--- config.mk ---
export PLATFORM = ihp-sg13g2
export DESIGN_NAME = reorder_buffer_flat
export DESIGN_NICKNAME = d
export VERILOG_FILES = /design/src/rtl/reorder_buffer_pkg.sv /design/src/rtl/reorder_buffer_if.sv /design/src/rtl/reorder_buffer_rob_ptr.sv /design/src/rtl/reorder_buffer.sv /design/src/flat_wrapper.sv
export SDC_FILE = /design/constraint.sdc
export NUM_CORES = 2
export LEC_CHECK = 0
export BUFFER_PORTS_ARGS = -buffer_cell sg13g2_buf_4
export CAP_MARGIN = 20
export CORE_ASPECT_RATIO = 1.1
export CORE_MARGIN = 20
export CORE_UTILIZATION = 45
export CTS_BUF_LIST = sg13g2_buf_2
export CTS_CLUSTER_SIZE = 7
export DETAILED_ROUTE_END_ITERATION = 12
export PLACE_DENSITY = 0.65
export SLEW_MARGIN = 20
export SYNTH_ARGS = -nofsm -noshare
export SYNTH_HDL_FRONTEND = slang
export SYNTH_SLANG_ARGS = --single-unit
--- constraint.sdc ---
create_clock -name clk -period 4.3 [get_ports clk]
set_clock_uncertainty 0.2 [all_clocks]
set_input_delay 0.86 -clock clk [delete_from_list [all_inputs] [get_ports clk]]
set_output_delay 0.86 -clock clk [all_outputs]
set_load 0.005 [all_outputs]
--- src/rtl/reorder_buffer_pkg.sv ---
// Shared parameters and entry payload for the reorder buffer and its dispatch/commit interface.
package reorder_buffer_pkg;

  localparam int unsigned ROB_ENTRIES = 32;
  localparam int unsigned NUM_AREGS   = 32;
  localparam int unsigned NUM_PREGS   = 64;
  localparam int unsigned NUM_CMPL    = 2;
  localparam int unsigned PC_W        = 32;
  localparam int unsigned IDX_W       = $clog2(ROB_ENTRIES);
  localparam int unsigned CNT_W       = IDX_W + 1;
  localparam int unsigned AREG_W      = $clog2(NUM_AREGS);
  localparam int unsigned PREG_W      = $clog2(NUM_PREGS);

  typedef struct packed {
    logic              valid;
    logic              done;
    logic [AREG_W-1:0] areg;
    logic [PREG_W-1:0] preg;
    logic              wb_en;
    logic [PC_W-1:0]   pc;
  } rob_entry_t;

endpackage

--- src/rtl/reorder_buffer_if.sv ---
// Dispatch, completion, commit and status signals between the core and the reorder buffer.
interface reorder_buffer_if
  import reorder_buffer_pkg::*;
();

  logic                      disp_fire_valid;
  logic [AREG_W-1:0]         disp_dest_reg;
  logic [PREG_W-1:0]         disp_dst_preg;
  logic                      disp_wb_en;
  logic [PC_W-1:0]           disp_pc;
  logic                      disp_ready;
  logic [IDX_W-1:0]          disp_rob_idx;

  logic [NUM_CMPL-1:0]       cmpl_valid;
  logic [NUM_CMPL*IDX_W-1:0] cmpl_rob_idx;

  logic                      commit_valid;
  logic [AREG_W-1:0]         commit_areg;
  logic [PREG_W-1:0]         commit_preg;
  logic                      commit_wb_en;
  logic [PC_W-1:0]           commit_pc;
  logic [IDX_W-1:0]          commit_rob_idx;

  logic                      flush;
  logic [CNT_W-1:0]          rob_count;
  logic                      rob_empty;
  logic                      rob_full;

  modport master (
    output disp_fire_valid, disp_dest_reg, disp_dst_preg, disp_wb_en, disp_pc,
    output cmpl_valid, cmpl_rob_idx, flush,
    input  disp_ready, disp_rob_idx,
    input  commit_valid, commit_areg, commit_preg, commit_wb_en, commit_pc, commit_rob_idx,
    input  rob_count, rob_empty, rob_full
  );

  modport slave (
    input  disp_fire_valid, disp_dest_reg, disp_dst_preg, disp_wb_en, disp_pc,
    input  cmpl_valid, cmpl_rob_idx, flush,
    output disp_ready, disp_rob_idx,
    output commit_valid, commit_areg, commit_preg, commit_wb_en, commit_pc, commit_rob_idx,
    output rob_count, rob_empty, rob_full
  );

endinterface

--- src/rtl/reorder_buffer_rob_ptr.sv ---
// Wrapping W-bit ring pointer; clear has priority over increment.
module rob_ptr #(
  parameter int unsigned W = 5
) (
  input  logic         clk,
  input  logic         rst,
  input  logic         clear,
  input  logic         inc,
  output logic [W-1:0] ptr
);

  always_ff @(posedge clk) begin
    if (rst || clear) begin
      ptr <= '0;
    end else if (inc) begin
      ptr <= ptr + W'(1);
    end
  end

endmodule

--- src/rtl/reorder_buffer.sv ---
// Circular reorder buffer: in-order allocate at tail, out-of-order completion, in-order retire at head.
module reorder_buffer
  import reorder_buffer_pkg::*;
(
  input  logic             clk,
  input  logic             rst,
  reorder_buffer_if.slave  rob
);

  rob_entry_t       entries [ROB_ENTRIES];
  logic [IDX_W-1:0] head;
  logic [IDX_W-1:0] tail;
  logic [CNT_W-1:0] count;
  logic [IDX_W-1:0] cmpl_idx [NUM_CMPL];
  logic             full;
  logic             accept;
  logic             commit;
  rob_entry_t       head_entry;

  // Status and dispatch handshake depend only on registered occupancy.
  assign full             = (count == CNT_W'(ROB_ENTRIES));
  assign accept           = rob.disp_fire_valid && !full;
  assign rob.disp_ready   = !full;
  assign rob.disp_rob_idx = tail;
  assign rob.rob_count    = count;
  assign rob.rob_empty    = (count == '0);
  assign rob.rob_full     = full;

  assign head_entry         = entries[head];
  assign commit             = head_entry.valid && head_entry.done;
  assign rob.commit_valid   = commit;
  assign rob.commit_areg    = head_entry.areg;
  assign rob.commit_preg    = head_entry.preg;
  assign rob.commit_wb_en   = head_entry.wb_en;
  assign rob.commit_pc      = head_entry.pc;
  assign rob.commit_rob_idx = head;

  for (genvar p = 0; p < NUM_CMPL; p++) begin : g_cidx
    assign cmpl_idx[p] = rob.cmpl_rob_idx[p*IDX_W +: IDX_W];
  end

  rob_ptr #(.W(IDX_W)) u_head (
    .clk   (clk),
    .rst   (rst),
    .clear (rob.flush),
    .inc   (commit),
    .ptr   (head)
  );

  rob_ptr #(.W(IDX_W)) u_tail (
    .clk   (clk),
    .rst   (rst),
    .clear (rob.flush),
    .inc   (accept),
    .ptr   (tail)
  );

  always_ff @(posedge clk) begin
    if (rst || rob.flush) begin
      count <= '0;
    end else begin
      count <= count + CNT_W'(accept) - CNT_W'(commit);
    end
  end

  // Per-entry state; allocate and retire never target the same slot in one cycle.
  for (genvar i = 0; i < ROB_ENTRIES; i++) begin : g_ent
    rob_entry_t ent;
    logic       cmpl_hit;

    always_comb begin
      cmpl_hit = 1'b0;
      for (int p = 0; p < NUM_CMPL; p++) begin
        if (rob.cmpl_valid[p] && (cmpl_idx[p] == IDX_W'(i))) begin
          cmpl_hit = 1'b1;
        end
      end
    end

    always_ff @(posedge clk) begin
      if (rst) begin
        ent <= '0;
      end else if (rob.flush) begin
        ent.valid <= 1'b0;
        ent.done  <= 1'b0;
      end else if (accept && (tail == IDX_W'(i))) begin
        ent.valid <= 1'b1;
        ent.done  <= 1'b0;
        ent.areg  <= rob.disp_dest_reg;
        ent.preg  <= rob.disp_dst_preg;
        ent.wb_en <= rob.disp_wb_en;
        ent.pc    <= rob.disp_pc;
      end else if (commit && (head == IDX_W'(i))) begin
        ent.valid <= 1'b0;
        ent.done  <= 1'b0;
      end else if (cmpl_hit && ent.valid) begin
        ent.done <= 1'b1;
      end
    end

    assign entries[i] = ent;
  end

endmodule

--- src/flat_wrapper.sv ---
// flat-port wrapper written by rule: the top's interface ports become plain ports
module reorder_buffer_flat import reorder_buffer_pkg::*;
  (clk, rst, rob_disp_fire_valid, rob_disp_dest_reg, rob_disp_dst_preg, rob_disp_wb_en, rob_disp_pc, rob_cmpl_valid, rob_cmpl_rob_idx, rob_flush, rob_disp_ready, rob_disp_rob_idx, rob_commit_valid, rob_commit_areg, rob_commit_preg, rob_commit_wb_en, rob_commit_pc, rob_commit_rob_idx, rob_rob_count, rob_rob_empty, rob_rob_full);
  reorder_buffer_if rob_i ();
  input  logic clk;
  input  logic rst;
  input wire logic [$bits(rob_i.disp_fire_valid)-1:0] rob_disp_fire_valid;
  input wire logic [$bits(rob_i.disp_dest_reg)-1:0] rob_disp_dest_reg;
  input wire logic [$bits(rob_i.disp_dst_preg)-1:0] rob_disp_dst_preg;
  input wire logic [$bits(rob_i.disp_wb_en)-1:0] rob_disp_wb_en;
  input wire logic [$bits(rob_i.disp_pc)-1:0] rob_disp_pc;
  input wire logic [$bits(rob_i.cmpl_valid)-1:0] rob_cmpl_valid;
  input wire logic [$bits(rob_i.cmpl_rob_idx)-1:0] rob_cmpl_rob_idx;
  input wire logic [$bits(rob_i.flush)-1:0] rob_flush;
  output wire logic [$bits(rob_i.disp_ready)-1:0] rob_disp_ready;
  output wire logic [$bits(rob_i.disp_rob_idx)-1:0] rob_disp_rob_idx;
  output wire logic [$bits(rob_i.commit_valid)-1:0] rob_commit_valid;
  output wire logic [$bits(rob_i.commit_areg)-1:0] rob_commit_areg;
  output wire logic [$bits(rob_i.commit_preg)-1:0] rob_commit_preg;
  output wire logic [$bits(rob_i.commit_wb_en)-1:0] rob_commit_wb_en;
  output wire logic [$bits(rob_i.commit_pc)-1:0] rob_commit_pc;
  output wire logic [$bits(rob_i.commit_rob_idx)-1:0] rob_commit_rob_idx;
  output wire logic [$bits(rob_i.rob_count)-1:0] rob_rob_count;
  output wire logic [$bits(rob_i.rob_empty)-1:0] rob_rob_empty;
  output wire logic [$bits(rob_i.rob_full)-1:0] rob_rob_full;
  assign rob_i.disp_fire_valid = rob_disp_fire_valid;
  assign rob_i.disp_dest_reg = rob_disp_dest_reg;
  assign rob_i.disp_dst_preg = rob_disp_dst_preg;
  assign rob_i.disp_wb_en = rob_disp_wb_en;
  assign rob_i.disp_pc = rob_disp_pc;
  assign rob_i.cmpl_valid = rob_cmpl_valid;
  assign rob_i.cmpl_rob_idx = rob_cmpl_rob_idx;
  assign rob_i.flush = rob_flush;
  assign rob_disp_ready = rob_i.disp_ready;
  assign rob_disp_rob_idx = rob_i.disp_rob_idx;
  assign rob_commit_valid = rob_i.commit_valid;
  assign rob_commit_areg = rob_i.commit_areg;
  assign rob_commit_preg = rob_i.commit_preg;
  assign rob_commit_wb_en = rob_i.commit_wb_en;
  assign rob_commit_pc = rob_i.commit_pc;
  assign rob_commit_rob_idx = rob_i.commit_rob_idx;
  assign rob_rob_count = rob_i.rob_count;
  assign rob_rob_empty = rob_i.rob_empty;
  assign rob_rob_full = rob_i.rob_full;
  reorder_buffer u_core (.clk(clk), .rst(rst), .rob(rob_i));
endmodule
--- ihp-sg13g2_excerpts/config.mk ---
# Excerpt of ihp-sg13g2/config.mk
# The design's config.mk overrides what is set with ?=.
export DONT_USE_CELLS += \
sg13g2_lgcp_1 \
sg13g2_sighold \
sg13g2_slgcp_1 \
sg13g2_dfrbp_2
export CORE_MARGIN ?= 17.5
export PLACE_DENSITY ?= 0.65
export MIN_ROUTING_LAYER    ?= Metal2
export MAX_ROUTING_LAYER    ?= Metal5
--- ihp-sg13g2_excerpts/tech.lef ---
# Excerpt of ihp-sg13g2/lef/sg13g2_tech.lef
LAYER Metal2
  TYPE ROUTING ;
  DIRECTION VERTICAL ;
  PITCH 0.48 ;
  WIDTH 0.20 ;
END Metal2
LAYER Metal3
  TYPE ROUTING ;
  DIRECTION HORIZONTAL ;
  PITCH 0.42 ;
  WIDTH 0.20 ;
END Metal3
LAYER Metal4
  TYPE ROUTING ;
  DIRECTION VERTICAL ;
  PITCH 0.48 ;
  WIDTH 0.20 ;
END Metal4
LAYER Metal5
  TYPE ROUTING ;
  DIRECTION HORIZONTAL ;
  PITCH 0.42 ;
  WIDTH 0.20 ;
END Metal5
# Excerpt of ihp-sg13g2/lef/sg13g2_stdcell.lef
SITE CoreSite
  CLASS CORE ;
  SIZE 0.48 BY 3.78 ;
END CoreSite
--- ihp-sg13g2_excerpts/setRC.tcl ---
# Excerpt of ihp-sg13g2/setRC.tcl
# Resistance in kohm and capacitance in pF, per um of wire. Final timing uses extracted values instead.
set_layer_rc -layer Metal2 -resistance 2.53519E-03 -capacitance 1.69121E-04
set_layer_rc -layer Metal3 -resistance 1.54329E-03 -capacitance 1.82832E-04
set_layer_rc -layer Metal4 -resistance 6.31424E-04 -capacitance 1.66454E-04
set_layer_rc -layer Metal5 -resistance 6.84051E-04 -capacitance 8.57431E-05
set_wire_rc -signal -resistance 2.07259E-03 -capacitance 1.73072E-04
set_wire_rc -clock -resistance 2.48603E-03 -capacitance 1.44812E-04
--- ihp-sg13g2_excerpts/cells.lib ---
/* Parts of the Liberty data used for synthesis and timing (excerpt, values as in the source).
   Cells: for some kinds of gate, the type with the most instances after synthesis. It also covers
   part of the worst setup path after layout. Delay tables are given for some arcs of that path, cut
   to the rows and columns near its slews and loads. Where several tables fit an arc's edges, the
   slowest sets its delay; tables that set no delay on this path are left out. Further tables are
   examples, with their first few index points only. Everything else is left out. */
/* ihp-sg13g2/lib/sg13g2_stdcell_typ_1p20V_25C.lib */
library (sg13g2_stdcell_typ_1p20V_25C) {
  delay_model : table_lookup;
  capacitive_load_unit (1,pf);
  leakage_power_unit : "1pW";
  time_unit : "1ns";
  voltage_unit : "1V";
  nom_temperature : 25;
  nom_voltage : 1.2;
  operating_conditions (sg13g2_stdcell_typ_1p20V_25C) {
    process : 1;
    temperature : 25;
    voltage : 1.2;
  }
  power_lut_template (POWER_7x7ds1) {
    variable_1 : input_transition_time;
    variable_2 : total_output_net_capacitance;
  }
  lu_table_template (TIMING_DELAY_7x7ds1) {
    variable_1 : input_net_transition;
    variable_2 : total_output_net_capacitance;
  }
  power_lut_template (passive_POWER_7x1ds1) {
    variable_1 : input_transition_time;
  }
  cell (sg13g2_a21oi_1) {
    area : 9.072;
    cell_leakage_power : 114.477;
    pin (Y) {
      direction : "output";
      function : "!((A1*A2)+B1)";
      max_capacitance : 0.3;
    }
    pin (A1) {
      direction : "input";
      capacitance : 0.00301392;
    }
    pin (A2) {
      direction : "input";
      capacitance : 0.00304949;
    }
    pin (B1) {
      direction : "input";
      capacitance : 0.00287829;
    }
  }
  cell (sg13g2_buf_1) {
    area : 7.2576;
    pin (X) {
      direction : "output";
      function : "A";
      max_capacitance : 0.3;
      timing () {
        related_pin : "A";
        timing_sense : positive_unate;
        timing_type : combinational;
        cell_rise (TIMING_DELAY_7x7ds1) {
          index_1 ("0.0966, 0.174, 0.3294");
          index_2 ("0.039, 0.0648");
          values ( \
            "0.192875, 0.26469", \
            "0.214343, 0.286279", \
            "0.246186, 0.317797" \
          );
        }
      }
    }
    pin (A) {
      direction : "input";
      capacitance : 0.00226339;
    }
  }
  cell (sg13g2_buf_2) {
    area : 9.072;
    pin (X) {
      direction : "output";
      function : "A";
      max_capacitance : 0.6;
      timing () {
        related_pin : "A";
        timing_sense : positive_unate;
        timing_type : combinational;
        cell_rise (TIMING_DELAY_7x7ds1) {
          index_1 ("0.0966, 0.174, 0.3294");
          index_2 ("0.0468, 0.078, 0.1296");
          values ( \
            "0.164723, 0.20844, 0.280341", \
            "0.190429, 0.234213, 0.306203", \
            "0.229717, 0.272788, 0.344359" \
          );
        }
      }
    }
    pin (A) {
      direction : "input";
      capacitance : 0.00261926;
    }
  }
  cell (sg13g2_buf_4) {
    area : 14.5152;
    pin (X) {
      direction : "output";
      function : "A";
      max_capacitance : 1.2;
      timing () {
        related_pin : "A";
        timing_sense : positive_unate;
        timing_type : combinational;
        cell_fall (TIMING_DELAY_7x7ds1) {
          index_1 ("0.0186, 0.0966");
          index_2 ("0.001, 0.0936");
          values ( \
            "0.0624446, 0.126646", \
            "0.0998451, 0.165055" \
          );
        }
      }
    }
    pin (A) {
      direction : "input";
      capacitance : 0.00370215;
    }
  }
  cell (sg13g2_dfrbpq_1) {
    area : 48.9888;
    cell_leakage_power : 510.516;
    pin (Q) {
      direction : "output";
      function : "IQ";
      max_capacitance : 0.3;
      timing () {
        related_pin : "CLK";
        timing_sense : non_unate;
        timing_type : rising_edge;
        cell_rise (TIMING_DELAY_7x7ds1) {
          index_1 ("0.0186, 0.0966, 0.174");
          index_2 ("0.0234, 0.039");
          values ( \
            "0.221556, 0.264872", \
            "0.259702, 0.303134", \
            "0.28525, 0.328671" \
          );
        }
      }
    }
    pin (CLK) {
      direction : "input";
      capacitance : 0.00276968;
      internal_power () {
        rise_power (passive_POWER_7x1ds1) {
          index_1 ("0.0186, 0.0966, 0.174");
          values ( \
            "0.0110468, 0.0106605, 0.0106869" \
          );
        }
      }
    }
    pin (D) {
      direction : "input";
      capacitance : 0.00141962;
    }
    pin (RESET_B) {
      direction : "input";
      capacitance : 0.00508666;
    }
    ff (IQ,IQN) {
      clear : "RESET_B'";
      clocked_on : "CLK";
      next_state : "D";
    }
  }
  cell (sg13g2_mux2_1) {
    area : 18.144;
    pin (X) {
      direction : "output";
      function : "(!S*A0)+(S*A1)";
      max_capacitance : 0.3;
      timing () {
        related_pin : "A0";
        timing_sense : positive_unate;
        timing_type : combinational;
        cell_fall (TIMING_DELAY_7x7ds1) {
          index_1 ("0.0186, 0.0966, 0.174, 0.3294");
          index_2 ("0.0234, 0.039, 0.0648");
          values ( \
            "0.171616, 0.209093, 0.267538", \
            "0.204304, 0.241968, 0.300432", \
            "0.23051, 0.268471, 0.327405", \
            "0.271403, 0.310242, 0.369712" \
          );
        }
      }
    }
    pin (A0) {
      direction : "input";
      capacitance : 0.00278055;
    }
    pin (A1) {
      direction : "input";
      capacitance : 0.00288461;
    }
    pin (S) {
      direction : "input";
      capacitance : 0.00505031;
    }
  }
  cell (sg13g2_mux4_1) {
    area : 38.1024;
    cell_leakage_power : 464.975;
    pin (X) {
      direction : "output";
      function : "(A0*(!S0*!S1))+(A1*(S0*!S1))+(A2*(!S0*S1))+(A3*(S0*S1))";
      max_capacitance : 0.3;
      timing () {
        related_pin : "S1";
        timing_sense : negative_unate;
        timing_type : combinational;
        when : "(A1 * !A3 * S0)";
        cell_fall (TIMING_DELAY_7x7ds1) {
          index_1 ("0.174, 0.3294");
          index_2 ("0.001, 0.0234");
          values ( \
            "0.163688, 0.241839", \
            "0.193455, 0.271671" \
          );
        }
      }
    }
    pin (A0) {
      direction : "input";
      capacitance : 0.0027824;
    }
    pin (A1) {
      direction : "input";
      capacitance : 0.00275974;
    }
    pin (A2) {
      direction : "input";
      capacitance : 0.00278105;
    }
    pin (A3) {
      direction : "input";
      capacitance : 0.00284281;
    }
    pin (S0) {
      direction : "input";
      capacitance : 0.00824878;
    }
    pin (S1) {
      direction : "input";
      capacitance : 0.00501805;
    }
  }
  cell (sg13g2_nand2_1) {
    area : 7.2576;
    cell_leakage_power : 81.2456;
    pin (Y) {
      direction : "output";
      function : "!(A*B)";
      max_capacitance : 0.3;
      internal_power () {
        related_pin : "B";
        rise_power (POWER_7x7ds1) {
          index_1 ("0.0186, 0.0966");
          index_2 ("0.001, 0.0234, 0.039");
          values ( \
            "0.00191815, 0.00206323, 0.00203896", \
            "0.00176814, 0.00192937, 0.00193448" \
          );
        }
      }
    }
    pin (A) {
      direction : "input";
      capacitance : 0.00288593;
    }
    pin (B) {
      direction : "input";
      capacitance : 0.00297812;
    }
  }
}
After elaboration in Yosys (flattened, before gate mapping). Index checks and enable logic that the tools add are counted.

Bits of input ports: 60. Bits in registers: 1488. Word-level logic and storage cells: 788. Output and inout bits: 64.

Order comparisons: 1. Add/subtract/negate cells: 4. Mux-type cells: 195. Bitwise operators: 2. Reductions and logical operators: 266. Eq/ne operators: 125.

Operators by type and width (number): 5-bit == test (second input constant) (64); 46-bit binary-select mux with 5-bit select (1); 1-bit logical AND (162); 5-bit by 4-bit == test with 1-bit output (second input constant) (32); 1-bit 2-to-1 mux (160); 4-bit OR reduction (32); 46-bit 2-to-1 mux (2); 5-bit by 3-bit == test with 1-bit output (second input constant) (16); 2-bit 2-to-1 mux (32); 2-bit AND reduction (32); 2-bit nonzero test (32); 5-bit by 2-bit == test with 1-bit output (second input constant) (8); 5-bit by 1-bit == test with 1-bit output (second input constant) (4); 5-bit logical NOT (4); 5-bit by 1-bit adder with 5-bit output (second input constant) (2); 6-bit by 1-bit adder with 6-bit output (1); 6-bit == test (second input constant) (1); 6-bit greater-or-equal comparator (second input constant) (1); 6-bit logical NOT (1); 5-bit NOT with 6-bit output (1); 6-bit by 1-bit subtractor with 6-bit output (1); 2-bit OR reduction (1); 1-bit logical NOT (1); 1-bit logical OR (1); 1-bit NOT (1).

Depth between registers and ports, before layout.
Depth after elaboration: 8. Mapped depth: 15. Mapped depth without buffers: 8.

Cells and area by module. Synthesis repeated with hierarchy kept, for this count alone.

Cells, all modules: 7637. Area total of the unflattened synthesis: 151504.6 um^2.

Modules (own cells, without submodules): reorder_buffer (sequential area each 72405.4 um^2, instances 1, area an instance 150680.9 um^2, cells an instance 7593); rob_ptr (sequential area each 244.9 um^2, instances 2, area an instance 411.9 um^2, cells an instance 22).

Least setup slack after synthesis. Ideal clock, no wire load.

Kind: register -> output. Start point: reg u_core.u_head.ptr[2]. End point: out rob_commit_areg[0]. Data required time: 3.240 ns. Path slack: 1.972 ns. Data arrival time: 1.268 ns. Cell stages (with the launch flop): 6. Path buffers: 3. Path through: dfrbpq_1 > buf_8 > buf_2 > buf_1 > mux4_1 > mux2_1.

Cells in the longest elaborated chain, start to end: 4.

RTL lines: start: declaration (line reorder_buffer_rob_ptr.sv:9) `output logic [W-1:0] ptr`; start signal: assignment (line reorder_buffer_rob_ptr.sv:16) `ptr <= ptr + W'(1);`; 5-bit NOT with 6-bit output (implied by the code) (line reorder_buffer.sv:29) `assign head_entry = entries[head];`; 46-bit binary-select mux with 5-bit select (line reorder_buffer.sv:29); 46-bit 2-to-1 mux (implied by the code) (2 in series) (line reorder_buffer.sv:29); end: declaration (line flat_wrapper.sv:18) `output wire logic [$bits(rob_i.commit_areg)-1:0] rob_commit_areg;`.

No other way between the ends. The select of a mux whose other input is x is not followed.

Worst setup path in the final report.
Start point: reg u_core.u_head.ptr[1]. End point: out rob_commit_pc[9].

Cells in the longest elaborated chain, start to end: 4.

RTL lines: 5-bit NOT with 6-bit output (implied by the code) (line reorder_buffer.sv:29); 46-bit binary-select mux with 5-bit select (line reorder_buffer.sv:29); 46-bit 2-to-1 mux (implied by the code) (2 in series) (line reorder_buffer.sv:29); end: declaration (line flat_wrapper.sv:21) `output wire logic [$bits(rob_i.commit_pc)-1:0] rob_commit_pc;`.

No other way between the ends. The select of a mux whose other input is x is not followed.

The excerpt's cells in the synthesized netlist.
Instances and area: nand2_1 (number 2571, area 18659.3 um^2); dfrbpq_1 (number 1488, area 72895.3 um^2); a21oi_1 (number 1237, area 11222.1 um^2); mux4_1 (number 448, area 17069.9 um^2); buf_1 (number 306, area 2220.8 um^2); buf_2 (number 190, area 1723.7 um^2); buf_4 (number 138, area 2003.1 um^2); mux2_1 (number 66, area 1197.5 um^2); types not in the excerpt (31) (number 1192, area 17281.9 um^2); all cells (number 7636, area 144273.6 um^2).

Worst setup path after layout, arc by arc. With extracted wires. A load is pins plus wire; the timer also models wire resistance, so a delay can differ from the table's value at that load.

Kind: register -> output. Clock arrival at the launching flip-flop: 0.9093 ns.

Arc by arc: dfrbpq_1 (timing arc CLK to Q, edge in and out rise to rise, wire delay to the input 0.0000 ns, input slew 0.0577 ns, fanout 5, load capacitance 0.0289 pF, arc delay 0.2559 ns); buf_2 (timing arc A to X, edge in and out rise to rise, wire delay to the input 0.0001 ns, input slew 0.1229 ns, fanout 8, load capacitance 0.0777 pF, arc delay 0.2156 ns); buf_2 (timing arc A to X, edge in and out rise to rise, wire delay to the input 0.0030 ns, input slew 0.1644 ns, fanout 8, load capacitance 0.0805 pF, arc delay 0.2320 ns); buf_1 (timing arc A to X, edge in and out rise to rise, wire delay to the input 0.0026 ns, input slew 0.1696 ns, fanout 6, load capacitance 0.0430 pF, arc delay 0.2239 ns); buf_1 (timing arc A to X, edge in and out rise to rise, wire delay to the input 0.0002 ns, input slew 0.1804 ns, fanout 6, load capacitance 0.0571 pF, arc delay 0.2654 ns); mux4_1 (timing arc S1 to X, edge in and out rise to fall, wire delay to the input 0.0013 ns, input slew 0.2371 ns, fanout 1, load capacitance 0.0052 pF, arc delay 0.1904 ns); mux4_1 (timing arc A3 to X, edge in and out fall to fall, wire delay to the input 0.0000 ns, input slew 0.0471 ns, fanout 1, load capacitance 0.0307 pF, arc delay 0.2819 ns); mux2_1 (timing arc A0 to X, edge in and out fall to fall, wire delay to the input 0.0012 ns, input slew 0.1196 ns, fanout 1, load capacitance 0.0242 pF, arc delay 0.2138 ns); buf_4 (timing arc A to X, edge in and out fall to fall, wire delay to the input 0.0008 ns, input slew 0.0937 ns, fanout 1, load capacitance 0.0095 pF, arc delay 0.1044 ns).

Data arrival time: 2.9022 ns. Data required time: 3.2400 ns. Path slack: 0.3378 ns.

==> results.py <==
metrics = {
    "status": {
        "status": "finished, violations left",
        "violations": "fanout limit",
    },
    "global_route": {
        "grt_max_degree": 17,
        "grt_pass1_wl_microns": 527000,
        "antenna_found_initial": 9,
        "gr-total-overflow": 0,
        "grt_pass1_vias": 62500,
        "grt_usage_pct": 12.5,
    },
    "sta": {
        "fin_setup_tns_ns": 0,
        "max_slew_margin_pct": 60.8,
        "max_freq_mhz": 252,
        "period_share_pct": 92.1,
        "setup_viol_count_final": 0,
        "rsz0062_at_grt": "false",
        "tightest_slew_ns": 0.982,
        "finalHoldViolCount": 0,
        "period_minus_slack_ns": 3.96,
        "slew_viol_final": 0,
        "fanout_violations": 2,
        "fin_hold_ws_ns": 0.0975,
    },
    "cells_and_area": {
        "multi_input_area_sq_um": 58700,
        "regArea_sq_um": 72900,
        "fillCellCount": 18100,
        "nets": 10000,
        "most-common-layout-cells": "2571 x nand2_1, 1488 x tiehi, 1486 x dfrbpq_1",
        "layout_commonest_cell": "nand2_1",
        "fin_util_pct": 50.1,
        "drive_gt1_share_pct": 13.6,
        "syn2layout_area_growth_pct": 10.5,
    },
    "hold_path": {
        "hp-start": "u_core.entries[274]",
        "hold_depth": 2,
        "worstHoldEndpoint": "u_core.entries[274]",
        "holdCritPathClass": "reg -> reg",
    },
    "clocking": {
        "cts_tree": "built",
        "htreeDepth": 6,
        "cts_root_buffer": "buf_2",
        "postCtsSetupBuffers": 0,
        "clockBufferDepth": 4,
        "cts_sinks": 1488,
        "path_clk_slew_ns": 0.06,
        "cts_made_buffers": 440,
        "clock_latency_ns": 0.92,
    },
    "floorplan": {
        "core_area_sq_um": 318000,
        "dieArea_sq_um": 368000,
        "io_pins": 124,
        "start_util_pct": 45.3,
        "tapCellCount": 0,
        "die_x_microns": 580,
        "die_h_microns": 634,
        "num_rows": 156,
    },
    "worst_setup_path": {
        "cp_top_family": "buffers and inverters",
        "slowest_delay_ns": 0.28,
        "path_class": "reg -> out",
        "cp_cell_sequence": "buf_2, buf_2, buf_1, buf_1, mux4_1, mux4_1, mux2_1, buf_4",
        "cp_num_buf_inv": 5,
        "worstPathArrival_ns": 2.90,
        "reg2reg_to": "u_core.entries[659]",
        "endpoint_kind": "output pin",
        "r2r_slack_ns": 1.12,
        "r2r_start": "u_core.rob.rob_count[2]",
        "start_kind": "flop",
        "required_ns": 3.24,
        "crit_fanout": 8,
        "slowest_stage": "mux4_1",
        "ff2ff_path_depth": 9,
    },
    "synth": {
        "yosys.cell_types.count": 39,
        "synth.top_cell.area_share_pct": 50.5,
        "synthCells": 7636,
        "syn_avg_cell_area_sq_um": 18.9,
        "synth_warnings": 1,
        "synth_largest_area_cell": "dfrbpq_1",
        "ys_ff_latch": 1488,
        "ys_seq_area_share_pct": 50.5,
        "synthTopCellsByArea": "dfrbpq_1 51%, nand2_1 13%, mux4_1 12%",
        "netlist_area_sq_um": 144000,
        "synthFlopType": "dfrbpq_1",
    },
    "route": {
        "vias": 63600,
        "drt-pass1-iter-count": 5,
        "vias_per_cell": 6.21,
        "ant_nets": 0,
        "totalWireLength_microns": 368000,
        "drt_iter0_markers": 4289,
        "wl_per_cell_microns": 35.9,
        "drc": 0,
    },
    "pwr": {
        "p_leak_nw": 10500,
        "power_density_nw_per_um2": 160,
        "ir_worst_vdd_v": 0.00618,
    },
    "place": {
        "dp.final_hpwl_microns": 278000,
        "routabilityCongestion": 0.525,
        "portBuffers": 123,
    },
    "flow_run": {
        "max-cap-violations": 0,
    },
}
state kept, by name, summed over array words and instances, names as in the netlist:
| register | cells |
|---|---|
| u_core.entries | 1472 |
| u_core.rob.rob_count | 6 |
| u_core.u_head.ptr | 5 |
| u_core.u_tail.ptr | 5 |
worst max path at each step:
stage	startpoint	end	slack [ns]	cells after the start
2_1_floorplan	u_core.u_head.ptr[2]	rob_commit_areg[0]	1.97	5
3_3_place_gp	rob_disp_fire_valid	u_core.entries[1083]	0.99	9
3_5_place_dp	rob_disp_fire_valid	u_core.entries[1080]	0.97	9
4_1_cts	u_core.u_head.ptr[0]	rob_commit_preg[0]	0.07	7
5_1_grt	u_core.u_head.ptr[0]	rob_commit_pc[15]	0.03	8
6_report	u_core.u_head.ptr[1]	rob_commit_pc[9]	0.34	8
cells in the mapped netlist (all sizes together) (19+ instances only):
| library cell | n |
|---|---|
| nor3 | 33 |
| nand2b | 20 |
| nand2 | 2923 |
| o21ai | 76 |
| mux2 | 66 |
| buf | 867 |
| mux4 | 448 |
| dfrbpq | 1488 |
| nor2 | 105 |
| and2 | 19 |
| a21oi | 1477 |
| or2 | 23 |
tightest hold or removal path, stage by stage (launching register included):
cell	delay, ns
dfrbpq_1	0.19
a21oi_1	0.05
nor4_1	0.04
kinds of logic (layout without fill, tap and decap cells):
| kind of cell | count (synthesis) | after routing | synth area share [%] |
|---|---|---|---|
| multiplexers | 514 | 514 | 12.7 |
| AND/OR/NAND/NOR | 3183 | 3183 | 17.2 |
| XOR/XNOR | 5 | 5 | 0.0503 |
| other | 1 | 1496 | 0.00503 |
| flip-flops | 1488 | 1488 | 50.5 |
| buffers and inverters | 883 | 1997 | 8.77 |
| AO/OA/AOI/OAI | 1562 | 1562 | 10.7 |
area by class of cell:
cell class / count / share of cell area (%)
clock buffer: 465 / 2.65
timing repair buffer: 1288 / 7.11
multi-input combinational: 5264 / 36.8
sequential: 1488 / 45.7
clock inverter: 228 / 0.805
inverter: 16 / 0.0637
antenna: 8 / 0.0273
tie: 1488 / 6.78
power by group:
part / total [mW] / internal [mW] / switching (mW)
combinational: 0.807 / 0.199 / 0.607
sequential: 18.6 / 18.6 / 0.0115
clock: 6.12 / 2.29 / 3.82
total: 25.6 / 21.1 / 4.44
what timing repair did:
action                                 in CTS  in global routing
hold buffers                               45                 14
gates resized for setup                     0                 15
setup endpoints to repair                   0                 26
endpoints found under the hold margin     236                 27
metrics by stage:
| step | setup slack, ns | cell area, sq um | cells | power (mW) |
|---|---|---|---|---|
| global placement | 0.994 | 153000 | 9485 | 19.7 |
| global route | 0.0330 | 159000 | 10200 | 26.1 |
| finish | 0.338 | 159000 | 10200 | 25.6 |
| detailed placement | 0.971 | 153000 | 9485 | 19.7 |
| floorplan | 1.97 | 155000 | 9123 | 19.5 |
| CTS | 0.0696 | 159000 | 10200 | 25.4 |
per-layer routing:
metal   share of wire, %  GRT usage [%]  wire [microns]  up-vias
Metal4               4.9          0.410           17900       52
Metal5              0.18         0.0320             654        -
Metal1                 -              -               -    30700
Metal3                46           21.0          171000     2153
Metal2                49           29.2          179000    30700
Power figures use the tool's default switching activity.
